===== config.mk =====
export PLATFORM = ihp-sg13g2
export DESIGN_NAME = pipeline_ctrl
export DESIGN_NICKNAME = d
export VERILOG_FILES = /design/src/rtl/pipeline_ctrl_pkg.sv /design/src/rtl/pipeline_ctrl_load_use_detect.sv /design/src/rtl/pipeline_ctrl.sv
export SDC_FILE = /design/constraint.sdc
export NUM_CORES = 1
export LEC_CHECK = 0
export BUFFER_PORTS_ARGS = -buffer_cell sg13g2_buf_4
export CAP_MARGIN = 15
export CELL_PAD_IN_SITES_DETAIL_PLACEMENT = 2
export CELL_PAD_IN_SITES_GLOBAL_PLACEMENT = 2
export CORE_UTILIZATION = 35
export DETAILED_ROUTE_END_ITERATION = 8
export PLACE_DENSITY_LB_ADDON = 0.1
export SLEW_MARGIN = 10
export SYNTH_ARGS = -nofsm -noshare
export SYNTH_HDL_FRONTEND = slang
export SYNTH_HIERARCHICAL = 1
export SYNTH_SLANG_ARGS = --single-unit

===== constraint.sdc =====
create_clock -name clk -period 3.23 [get_ports clk]
set_input_delay 0.323 -clock clk [delete_from_list [all_inputs] [get_ports clk]]
set_output_delay 0.323 -clock clk [all_outputs]
set_load 0.02 [all_outputs]

===== src/rtl/pipeline_ctrl_pkg.sv =====
// Shared CPU pipeline encodings: FSM states and hazard priority levels used by pipeline_ctrl.
// Constants only; no latency or flow control of its own.
package pipeline_ctrl_pkg;

    typedef enum logic [1:0] {
        ST_RUN   = 2'd0,
        ST_DWAIT = 2'd1,
        ST_IWAIT = 2'd2
    } state_t;

    // Lower value wins; PRIO_NONE means the pipeline advances freely.
    typedef enum logic [2:0] {
        PRIO_NONE       = 3'd0,
        PRIO_FREEZE     = 3'd1,
        PRIO_REDIRECT   = 3'd2,
        PRIO_LOAD_USE   = 3'd3,
        PRIO_FETCH_MISS = 3'd4
    } prio_t;

endpackage


===== src/rtl/pipeline_ctrl_load_use_detect.sv =====
// Load-use hazard compare between the ID sources and the EX load destination.
// Purely combinational, zero latency; no backpressure.
module load_use_detect (
    input  logic [4:0] id_rs1,
    input  logic [4:0] id_rs2,
    input  logic       id_use_rs1,
    input  logic       id_use_rs2,
    input  logic [4:0] ex_rd,
    input  logic       ex_mem_read,
    output logic       hazard
);
    // x0 is hardwired zero, so a load targeting it never creates a dependency.
    assign hazard = ex_mem_read && (ex_rd != 5'd0) &&
                    ((id_use_rs1 && (id_rs1 == ex_rd)) ||
                     (id_use_rs2 && (id_rs2 == ex_rd)));
endmodule


===== src/rtl/pipeline_ctrl.sv =====
// Pipeline stall/flush controller with wait FSM, dmem timeout and perf counters.
// Enables/flushes are same-cycle combinational; dmem freeze stalls every stage until ready.
module pipeline_ctrl
    import pipeline_ctrl_pkg::*;
#(
    parameter int unsigned TIMEOUT = 255,
    parameter int unsigned CNT_W   = 32
) (
    input  logic             clk,
    input  logic             rst_n,
    input  logic [4:0]       id_rs1,
    input  logic [4:0]       id_rs2,
    input  logic             id_use_rs1,
    input  logic             id_use_rs2,
    input  logic [4:0]       ex_rd,
    input  logic             ex_mem_read,
    input  logic             ex_branch_taken,
    input  logic             imem_ready,
    input  logic             dmem_req,
    input  logic             dmem_ready,
    output logic             pc_en,
    output logic             if_id_en,
    output logic             id_ex_en,
    output logic             ex_mem_en,
    output logic             mem_wb_en,
    output logic             if_id_flush,
    output logic             id_flush,
    output logic [CNT_W-1:0] stall_cycles,
    output logic [CNT_W-1:0] flush_events,
    output logic             mem_timeout,
    output logic [1:0]       state
);
    localparam int unsigned WC_W = (TIMEOUT > 0) ? $clog2(TIMEOUT + 1) : 1;

    state_t          cur_state;
    state_t          next_state;
    prio_t           prio;
    logic            hazard;
    logic            freeze;
    logic [WC_W-1:0] wait_cnt;

    load_use_detect u_load_use_detect (
        .id_rs1      (id_rs1),
        .id_rs2      (id_rs2),
        .id_use_rs1  (id_use_rs1),
        .id_use_rs2  (id_use_rs2),
        .ex_rd       (ex_rd),
        .ex_mem_read (ex_mem_read),
        .hazard      (hazard)
    );

    assign freeze = dmem_req & ~dmem_ready;
    assign state  = cur_state;

    // A branch held in a frozen EX waits here and fires on the first unfrozen cycle.
    always_comb begin
        if (freeze)                prio = PRIO_FREEZE;
        else if (ex_branch_taken)  prio = PRIO_REDIRECT;
        else if (hazard)           prio = PRIO_LOAD_USE;
        else if (!imem_ready)      prio = PRIO_FETCH_MISS;
        else                       prio = PRIO_NONE;
    end

    always_comb begin
        pc_en       = 1'b1;
        if_id_en    = 1'b1;
        id_ex_en    = 1'b1;
        ex_mem_en   = 1'b1;
        mem_wb_en   = 1'b1;
        if_id_flush = 1'b0;
        id_flush    = 1'b0;
        next_state  = ST_RUN;
        case (prio)
            PRIO_FREEZE: begin
                pc_en      = 1'b0;
                if_id_en   = 1'b0;
                id_ex_en   = 1'b0;
                ex_mem_en  = 1'b0;
                mem_wb_en  = 1'b0;
                next_state = ST_DWAIT;
            end
            PRIO_REDIRECT: begin
                if_id_flush = 1'b1;
                id_flush    = 1'b1;
            end
            PRIO_LOAD_USE: begin
                pc_en    = 1'b0;
                if_id_en = 1'b0;
                id_flush = 1'b1;
            end
            PRIO_FETCH_MISS: begin
                pc_en       = 1'b0;
                if_id_flush = 1'b1;
                next_state  = ST_IWAIT;
            end
            default: ;
        endcase
    end

    always_ff @(posedge clk or negedge rst_n) begin
        if (!rst_n) begin
            cur_state    <= ST_RUN;
            wait_cnt     <= '0;
            mem_timeout  <= 1'b0;
            stall_cycles <= '0;
            flush_events <= '0;
        end else begin
            cur_state <= next_state;
            if (cur_state == ST_DWAIT && freeze) begin
                if (wait_cnt != WC_W'(TIMEOUT))
                    wait_cnt <= wait_cnt + 1'b1;
            end else begin
                wait_cnt <= '0;
            end
            if (wait_cnt == WC_W'(TIMEOUT))
                mem_timeout <= 1'b1;
            if (!pc_en && (stall_cycles != '1))
                stall_cycles <= stall_cycles + 1'b1;
            if ((prio == PRIO_REDIRECT) && (flush_events != '1))
                flush_events <= flush_events + 1'b1;
        end
    end
endmodule


==> reports/metrics.cfg, run 1 <==
[global_route]
metal3_usage = 0.114
grt_max_degree = 17
first_global_vias = 3371
use_metal2 = 0.155
gr-max-usage-layer = Metal2
grt_usage = 0.0663
grt_pass1_wl_um = 22900
antenna_found_initial = 0
overflow = 0
metal4_usage = 0

[critical_path]
crit_slowest_cell = or3_1
crit_type = input port to flip-flop
crit_family = simple AND/OR/NAND/NOR gates
cp_max_fo = 8
cp-startpoint = ex_rd[3]
critical_path_arrival_ns = 2.04
slowest_delay_ns = 0.23
reg2reg_setup_slack_ns = 1.61
reg2reg_depth = 6
worstSetupEndpoint = stall_cycles[26]$_DFFE_PN0P_
worst_r2r_startpoint = stall_cycles[22]$_DFFE_PN0P_
start_kind = input port
critical_path_required_ns = 3.44
crit_path_cell_trace = buf_4 -> xor2_1 -> nor4_2 -> nand3_1 -> a21oi_1 -> nand2b_1 -> a21o_1 -> inv_1 -> or3_1 -> buf_1 -> nor4_1 -> xor2_1
crit_buf_inv = 3
cp.depth = 12
critical_path.endpoint_type = flip-flop
cp_common_cell = xor2_1
r2r-end = stall_cycles[9]$_DFFE_PN0P_

[cells_and_area]
seq_area_um2 = 3670
fin_util = 0.458
nets = 504
final.fill_count = 1178
syn_to_final_growth_pct = 28.2
design_area_um2 = 8590
multi_input_area_um2 = 2880
layout-drive-gt1-share = 0.255
n_antenna_cell = 0

[placement]
dpl.hpwl_um = 11100
dpl-instance-area_um2 = 8170
gp_congestion = 0.571
port_buffers = 97

[sta]
drv_fanout = 1
fin_skew_ns = 0.00531
max_freq_ghz = 0.547
whs_ns = 0.130
finalMaxSlewViolations = 0
grt_setup_unrepaired = no
setup-tns-final_ns = 0
report.final.setup_viol = 0
hold_viol_final = 0
slew_headroom = 0.842
min_period_ns = 1.83
post-route-period-util = 0.565
tightest_slew_ns = 0.397

[power_and_ir_drop]
combPwrFrac = 0.147
p_clk_frac = 0.255
switching_share = 0.208
pwr-share-seq = 0.598
p_per_area_nw_per_um2 = 289
p_int_uw = 1960
ir_worst_vdd_mv = 2.94
power.leakage_uw = 0.679
power.switching_uw = 516

[cts]
cts_hold_buf = 0
cts_setup_buffers = 0
clk_pin_slew_ns = 0.03
htreeDepth = 4
cts_inserted_buffers = 17
clock_path_buffers = 2
cts_sinks = 75
clk_latency_ns = 0.34
cts.repair.resized = 0
cts-root-buf = buf_4
cts_tree = done

[drt]
wl_per_cell_um = 29.2
dr_total_vias = 2916
vias_per_cell = 6.04
dr.pass1.iters = 4
dr_wl_metal4_um = 33
ant_nets = 0
drtIter0Drc = 110
wl_metal3_um = 6900
drc_errors = 0
metal2_length_um = 7180
routed_wl_um = 14100

[synth]
netlist_area_um2 = 6700
synth_top_area_share = 0.549
ys_ff_latch = 75
yosysSeqAreaShare = 0.549
yosysWarnings = 4
yosysUniqueCellTypes = 30
synth_nets = 379
synth_area_per_cell_um2 = 18.9
netlist_top_cells_area = dfrbpq_1 (55%), xnor2_1 (6.7%), xor2_1 (5.9%), nand3_1 (3.4%), nand2_1 (2.9%)
synth_cells = 355
synth_top_cell_by_area = dfrbpq_1

[floorplan]
dieArea_um2 = 30000
taps = 0
chipWidth_um = 173
start_util = 0.357
ioPinCount = 98
coreArea_um2 = 18700
fp.dieH_um = 173
num_rows = 36

[status]
run_status = finished, violations left
violations = max-fanout violations

[job]
cap_viol_max_count = 0

[hold_path]
hp-class = input port to flip-flop

## worst register-to-register path, delay by kind of cell (launching register included)
kind                   cells  stage delay, ns
AND/OR/NAND/NOR            4            1.00
flip-flops                 1            0.24
buffers and inverters      1            0.17
XOR/XNOR                   1            0.09
## how the worst min path moves through the flow
stage	startpoint	endpoint	cells after the start
finish	dmem_ready	state[0]$_DFF_PN0_	2
global route	dmem_ready	state[0]$_DFF_PN0_	2
global placement	stall_cycles[26]$_DFFE_PN0P_	stall_cycles[26]$_DFFE_PN0P_	1
detailed placement	mem_timeout$_DFFE_PN0P_	mem_timeout$_DFFE_PN0P_	1
CTS	dmem_ready	state[0]$_DFF_PN0_	2
floorplan	wait_cnt[7]$_DFFE_PN0P_	wait_cnt[7]$_DFFE_PN0P_	2
## state kept, by name (all words and copies together) (netlist names)
register      cells
flush_events     32
state             2
mem_timeout       1
wait_cnt          8
stall_cycles     32
## routing by layer
metal / part of all wire / up-vias
Metal2: 0.51 / 1349
Metal1: - / 1554
Metal3: 0.49 / 13
Metal5: 0 / -
Metal4: 0.0023 / 0
## kinds of logic after synthesis
family,synth area share
multiplexers,0.0244
buffers and inverters,0.0211
AND/OR/NAND/NOR,0.248
XOR/XNOR,0.126
AO/OA/AOI/OAI,0.0320
flip-flops,0.549
## power by group through the flow
stage	Combinational, uW	Sequential, uW	Clock [uW]
after floorplan	102	1540	0
after CTS	377	1490	653
after global placement	367	1500	0
final	364	1480	633
after global routing	399	1500	689
after detailed placement	374	1500	0
## synthesized netlist by cell type
| master | instances |
|---|---|
| buf_2 | 1 |
| buf_1 | 7 |
| nor3_2 | 1 |
| inv_1 | 15 |
| nand2b_1 | 8 |
| or2_1 | 3 |
| o21ai_1 | 2 |
| and2_1 | 9 |
| nand4_1 | 17 |
| and3_1 | 2 |
| nor2_1 | 16 |
| nor4_1 | 11 |
| xor2_1 | 27 |
| nand2_1 | 27 |
| a21o_1 | 4 |
| nand3_1 | 25 |
| nor3_1 | 20 |
| mux2_1 | 9 |
| nor2b_2 | 1 |
| nor2b_1 | 5 |
| and3_2 | 1 |
| and4_1 | 7 |
| xnor2_1 | 31 |
| nand3b_1 | 2 |
| or4_1 | 4 |
| a21oi_1 | 16 |
| nor4_2 | 5 |
| dfrbpq_1 | 75 |
| nor2_2 | 1 |
| or3_1 | 3 |
## stage by stage
| step | setup slack (ns) | total power, uW | std cells |
|---|---|---|---|
| 2_1_floorplan | 1.38 | 1640 | 355 |
| 5_1_grt | 1.26 | 2590 | 483 |
| 4_1_cts | 1.39 | 2520 | 483 |
| 3_3_place_gp | 1.13 | 1860 | 461 |
| 3_5_place_dp | 1.04 | 1870 | 461 |
| 6_report | 1.40 | 2480 | 483 |
## cells in the final DEF, fill, tap and decap left out, types with 17 or more instances in the layout
master	instances
xor2_1	27
nand4_1	17
nand2_1	27
inv_1	20
buf_4	98
dfrbpq_1	75
buf_1	17
nand3_1	25
xnor2_1	31
nor3_1	20
## area by class of cell
| cell class | instances | area share |
|---|---|---|
| clock inverters | 5 | 0.00317 |
| clock buffers | 17 | 0.0456 |
| multi-input cells | 257 | 0.336 |
| repair buffers | 114 | 0.178 |
| flip-flops and latches | 75 | 0.428 |
| inverters | 15 | 0.00951 |
(Power assumes the default switching activity.)
==> run 2: changes to the inputs <==
- CORE_UTILIZATION: 35 -> 33
- clock period: 3.23 -> 1.6 ns (I/O delays scaled with it)
==> reports/metrics.cfg, run 2 (synthesized netlist as in run 1, its figures left out) <==
[status]
run_status = finished, violations left  ; unchanged
violations = max-fanout violations  ; unchanged

[critical_path]
critical_path.endpoint_type = flip-flop  ; unchanged
cp_max_fo = 7  ; was 8
worstSetupEndpoint = flush_events[16]$_DFFE_PN0P_  ; was stall_cycles[26]$_DFFE_PN0P_
critical_path_arrival_ns = 1.64  ; was 2.04 ns
cp-startpoint = flush_events[2]$_DFFE_PN0P_  ; was ex_rd[3]
critical_path_required_ns = 1.77  ; was 3.44 ns
reg2reg_setup_slack_ns = 0.13  ; was 1.61 ns
start_kind = flip-flop  ; was input port
r2r-end = flush_events[16]$_DFFE_PN0P_  ; was stall_cycles[9]$_DFFE_PN0P_
reg2reg_depth = 6  ; unchanged
crit_type = flip-flop to flip-flop  ; was input port to flip-flop
worst_r2r_startpoint = flush_events[2]$_DFFE_PN0P_  ; was stall_cycles[22]$_DFFE_PN0P_

[placement]
port_buffers = 97  ; unchanged
gp_congestion = 0.555  ; was 0.571
dpl.hpwl_um = 11700  ; was 11100 um

[job]
cap_viol_max_count = 0  ; unchanged

[global_route]
overflow = 0  ; unchanged
first_global_vias = 3429  ; was 3371
grt_max_degree = 17  ; unchanged
antenna_found_initial = 0  ; unchanged
grt_pass1_wl_um = 23900  ; was 22900 um
grt_usage = 0.0675  ; was 0.0663

[drt]
metal2_length_um = 8200  ; was 7180 um
vias_per_cell = 5.95  ; was 6.04
dr_total_vias = 3015  ; was 2916
wl_metal3_um = 6610  ; was 6900 um
dr_wl_metal4_um = 52  ; was 33 um
ant_nets = 0  ; unchanged
drtIter0Drc = 97  ; was 110
drc_errors = 0  ; unchanged
dr.pass1.iters = 4  ; unchanged
wl_per_cell_um = 29.3  ; was 29.2 um
routed_wl_um = 14900  ; was 14100 um

[cts]
cts_tree = done  ; unchanged
clk_latency_ns = 0.30  ; was 0.34 ns
cts.repair.resized = 0  ; unchanged
cts_sinks = 75  ; unchanged
cts_inserted_buffers = 17  ; unchanged
clock_path_buffers = 2  ; unchanged
clk_pin_slew_ns = 0.03  ; about the same
htreeDepth = 4  ; unchanged
cts-root-buf = buf_8  ; was buf_4

[power_and_ir_drop]
power.leakage_uw = 0.724  ; was 0.679 uW
p_per_area_nw_per_um2 = 644  ; was 289 nW/um^2
ir_worst_vdd_mv = 8.19  ; was 2.94 mV
finalPower_uw = 5900  ; was 2480 uW

[sta]
whs_ns = 0.0250  ; was 0.130 ns
drv_fanout = 1  ; unchanged
post-route-period-util = 0.918
tightest_slew_ns = 0.327  ; was 0.397 ns
fin_skew_ns = 0.00537  ; was 0.00531 ns
max_freq_ghz = 0.681
slew_headroom = 0.870  ; was 0.842
setup-tns-final_ns = 0  ; unchanged
hold_viol_final = 0  ; unchanged
min_period_ns = 1.47
grt_setup_unrepaired = no  ; unchanged
report.final.setup_viol = 0  ; unchanged
finalMaxSlewViolations = 0  ; unchanged

[cells_and_area]
largest_registers = flush_events (32), stall_cycles (32), wait_cnt (8)  ; unchanged
layout-drive-gt1-share = 0.266  ; was 0.255
n_antenna_cell = 0  ; unchanged
nets = 528  ; was 504
mostFrequentLayoutCells = buf_4 (99), dfrbpq_1 (75), xnor2_1 (31), buf_1 (31)  ; was buf_4 (98), dfrbpq_1 (75), xnor2_1 (31)
final_common_cell = buf_4  ; unchanged
syn_to_final_growth_pct = 36.7  ; was 28.2%

[floorplan]
taps = 0  ; unchanged
chipWidth_um = 177  ; was 173 um
dieArea_um2 = 31500  ; was 30000 um^2
coreArea_um2 = 19900  ; was 18700 um^2
fp.dieH_um = 177  ; was 173 um
start_util = 0.337  ; was 0.357
ioPinCount = 98  ; unchanged
num_rows = 37  ; was 36

[hold_path]
min_from = imem_ready  ; was dmem_ready
hp-class = input port to flip-flop  ; unchanged

## run 2: stage by stage
step / utilization / instances / setup WS, ns / instance area [um^2]
floorplan: - / 355 / -0.0121 / 6700
global placement: 0.421 / 484 / -0.108 / 8370
detailed placement: 0.421 / 484 / -0.146 / 8370
CTS: 0.460 / 506 / 0.0886 / 9150
global route: 0.461 / 507 / 0.00700 / 9160
finish: 0.461 / 507 / 0.131 / 9160
## run 2: worst min path at each step
stage | slack, ns | end | depth (start not counted)
6_report | 0.02 | state[1]$_DFF_PN0_ | 2
5_1_grt | 0.02 | state[1]$_DFF_PN0_ | 2
4_1_cts | 0.02 | state[1]$_DFF_PN0_ | 2
3_5_place_dp | 0.28 | flush_events[5]$_DFFE_PN0P_ | 1
3_3_place_gp | 0.28 | mem_timeout$_DFFE_PN0P_ | 1
2_1_floorplan | 0.23 | state[1]$_DFF_PN0_ | 1
## run 2: power breakdown
group | internal, uW | switching (uW) | total, uW
Combinational | 388 | 387 | 775
Clock | 1500 | 634 | 2140
Sequential | 2830 | 151 | 2990
## run 2: routing by layer
| layer | part of all wire | up-vias | global-route usage |
|---|---|---|---|
| Metal2 | 0.55 | 1394 | 0.171 |
| Metal4 | 0.0035 | 0 | 0 |
| Metal1 | - | 1607 | - |
| Metal3 | 0.44 | 14 | 0.106 |
| Metal5 | 0 | - | 0 |
## run 2: repair_timing
| item | 4_1_cts | 5_1_grt |
|---|---|---|
| setup buffers | 0 | 1 |
| setup endpoints to repair | 0 | 2 |
| hold buffers | 0 | 0 |
## run 2: cell type report
cell class	instances	area [um^2]
clock buffer	17	749
fill	1251	10700
clock inverter	5	27.2
multi-input combinational	257	2890
timing repair buffer	138	1730
inverter	15	83.5
sequential	75	3670
## run 2: critical path, cell delays in order (launching register included)
cell and delay (ns):
dfrbpq_1 0.22, nand4_1 0.21, or3_1 0.29, or2_1 0.21
buf_1 0.13, nor3_1 0.16, xor2_1 0.12
==> run 3: changes to the inputs <==
- PLACE_DENSITY: default -> 0.87
- PLACE_DENSITY_LB_ADDON: 0.1 -> default
==> reports/metrics.cfg, run 3 (synthesized netlist as in run 1, its figures left out) <==
[drt]
drc_errors = 0  ; unchanged
ant_nets = 0  ; unchanged
dr_wl_metal4_um = 58  ; was 52 um
dr.pass1.iters = 4  ; unchanged
wl_per_cell_um = 30.7  ; was 29.3 um
wl_metal3_um = 6010  ; was 6610 um
dr_total_vias = 3077  ; was 3015
metal2_length_um = 9620  ; was 8200 um
drtIter0Drc = 137  ; was 97
routed_wl_um = 15700  ; was 14900 um
vias_per_cell = 6.03  ; was 5.95

[cells_and_area]
mostFrequentLayoutCells = buf_4 (98), dfrbpq_1 (75), buf_1 (38)  ; was buf_4 (99), dfrbpq_1 (75), xnor2_1 (31), buf_1 (31)
final.fill_count = 1225  ; was 1251
nets = 531  ; was 528
largest_registers = flush_events (32), stall_cycles (32), wait_cnt (8)  ; unchanged
syn_to_final_growth_pct = 36.9  ; was 36.7%
fin_util = 0.461  ; about the same
layout-drive-gt1-share = 0.259  ; was 0.266
final_common_cell = buf_4  ; unchanged
n_antenna_cell = 0  ; unchanged

[power_and_ir_drop]
pwr-share-seq = 0.504  ; was 0.506
p_int_uw = 4730  ; about the same
power.leakage_uw = 0.730  ; was 0.724 uW
p_clk_frac = 0.361  ; was 0.363
ir_worst_vdd_mv = 4.62  ; was 8.19 mV
p_per_area_nw_per_um2 = 647  ; was 644 nW/um^2
combPwrFrac = 0.134  ; was 0.131
power.switching_uw = 1200  ; was 1170 uW
switching_share = 0.202  ; was 0.199

[sta]
max_freq_ghz = 0.666  ; was 0.681 GHz
setup-tns-final_ns = 0  ; unchanged
finalMaxSlewViolations = 0  ; unchanged
report.final.setup_viol = 0  ; unchanged
post-route-period-util = 0.939  ; was 0.918
fin_skew_ns = 0.00957  ; was 0.00537 ns
grt_setup_unrepaired = yes  ; was no
hold_viol_final = 0  ; unchanged
setup_slack_ns = 0.0978  ; was 0.131 ns
tightest_slew_ns = 0.353  ; was 0.327 ns
min_period_ns = 1.50  ; was 1.47 ns
slew_headroom = 0.859  ; was 0.870
drv_fanout = 1  ; unchanged

[critical_path]
cp_common_cell = nand4_1
crit_type = flip-flop to flip-flop  ; unchanged
slowest_delay_ns = 0.29  ; about the same
critical_path_required_ns = 1.77  ; about the same
cp_max_fo = 7  ; unchanged
critical_path_arrival_ns = 1.67  ; was 1.64 ns
crit_path_cell_trace = nand4_1 -> or3_2 -> nor3_2 -> buf_1 -> nand4_1 -> xnor2_1  ; was nand4_1 -> or3_1 -> or2_1 -> buf_1 -> nor3_1 -> xor2_1
crit_slowest_cell = or3_2  ; was or3_1
start_kind = flip-flop  ; unchanged
critical_path.endpoint_type = flip-flop  ; unchanged

[floorplan]
taps = 0  ; unchanged
chipWidth_um = 177  ; unchanged
fp.dieH_um = 177  ; unchanged
num_rows = 37  ; unchanged
ioPinCount = 98  ; unchanged
dieArea_um2 = 31500  ; unchanged
start_util = 0.337  ; unchanged
coreArea_um2 = 19900  ; unchanged

[placement]
port_buffers = 97  ; unchanged
gp_congestion = 0.590  ; was 0.555
place_ws_ns = -0.164  ; was -0.146 ns
dpl.hpwl_um = 12400  ; was 11700 um

[cts]
clk_pin_slew_ns = 0.03  ; about the same
cts_sinks = 75  ; unchanged
cts_tree = done  ; unchanged
cts_inserted_buffers = 17  ; unchanged
htreeDepth = 4  ; unchanged
cts_hold_buf = 0  ; unchanged
clock_path_buffers = 2  ; unchanged
cts-root-buf = buf_8  ; unchanged
clk_latency_ns = 0.30  ; about the same

[global_route]
grt_pass1_wl_um = 24700  ; was 23900 um
grt_usage = 0.0696  ; was 0.0675
overflow = 0  ; unchanged
first_global_vias = 3450  ; was 3429
grt_max_degree = 17  ; unchanged
antenna_found_initial = 0  ; unchanged

[status]
run_status = finished, violations left  ; unchanged
violations = max-fanout violations  ; unchanged

[job]
cap_viol_max_count = 0  ; unchanged

[hold_path]
hp-class = input port to flip-flop  ; unchanged

## run 3: cell count changes in the layout (fill, tap and decap cells not counted), sizes merged
cell / previous run / this run
buf: 155 / 158
## run 3: routing by layer
layer,up-vias,share of wire,global-route usage
Metal5,-,0,0
Metal4,0,0.0037,0
Metal3,12,0.38,0.0965
Metal2,1454,0.61,0.193
Metal1,1611,-,-
## run 3: path summary, 6_finish.rpt
| path | endpoint | cells after the start | slack [ns] | start |
|---|---|---|---|---|
| max in group asynchronous | flush_events[28]$_DFFE_PN0P_ | 3 | 1.00 | rst_n |
| worst min register to register | mem_timeout$_DFFE_PN0P_ | 1 | 0.28 | mem_timeout$_DFFE_PN0P_ |
| worst max register to register | flush_events[27]$_DFFE_PN0P_ | 6 | 0.1 | flush_events[3]$_DFFE_PN0P_ |
| min in group asynchronous | stall_cycles[15]$_DFFE_PN0P_ | 1 | 0.06 | rst_n |
| worst min-delay path | state[1]$_DFF_PN0_ | 2 | 0.02 | ex_branch_taken |
| worst max-delay path | flush_events[27]$_DFFE_PN0P_ | 6 | 0.1 | flush_events[3]$_DFFE_PN0P_ |
## run 3: through the flow
step | instances | hold slack (ns) | total power [uW] | cell area, um^2
6_report | 510 | 0.0219 | 5930 | 9170
5_1_grt | 510 | 0.0146 | 6140 | 9170
4_1_cts | 509 | 0.0139 | 5980 | 9160
3_5_place_dp | 487 | 0.280 | 3820 | 8380
3_3_place_gp | 487 | 0.276 | 3780 | 8380
2_1_floorplan | 355 | 0.228 | 3320 | 6700
## run 3: final cells by class
class	count	area (um^2)	share of cell area
Sequential cell	75	3670	0.401
Multi-Input combinational cell	257	2890	0.315
Timing Repair Buffer	141	1740	0.190
Clock buffer	17	749	0.0817
Inverter	15	83.5	0.00911
Clock inverter	5	27.2	0.00297
## run 3: worst max-delay path: cells and delay by family, from the launching register on
kind          cells  cell delay, ns
simple gates      4            0.83
flops             1            0.22
buf+inv           1            0.19
xor+xnor          1            0.14
## run 3: what timing repair did
| action | 4_1_cts | 5_1_grt |
|---|---|---|
| setup endpoints to repair | 0 | 6 |
| gates resized for setup | 0 | 2 |
| setup buffers | 0 | 1 |
## run 3: power groups by stage
stage	logic [uW]	clock network, uW	registers (uW)
after floorplan	206	0	3110
after global placement	778	0	3000
after detailed placement	808	0	3010
after CTS	815	2170	3000
after global routing	866	2250	3020
final	797	2140	2990
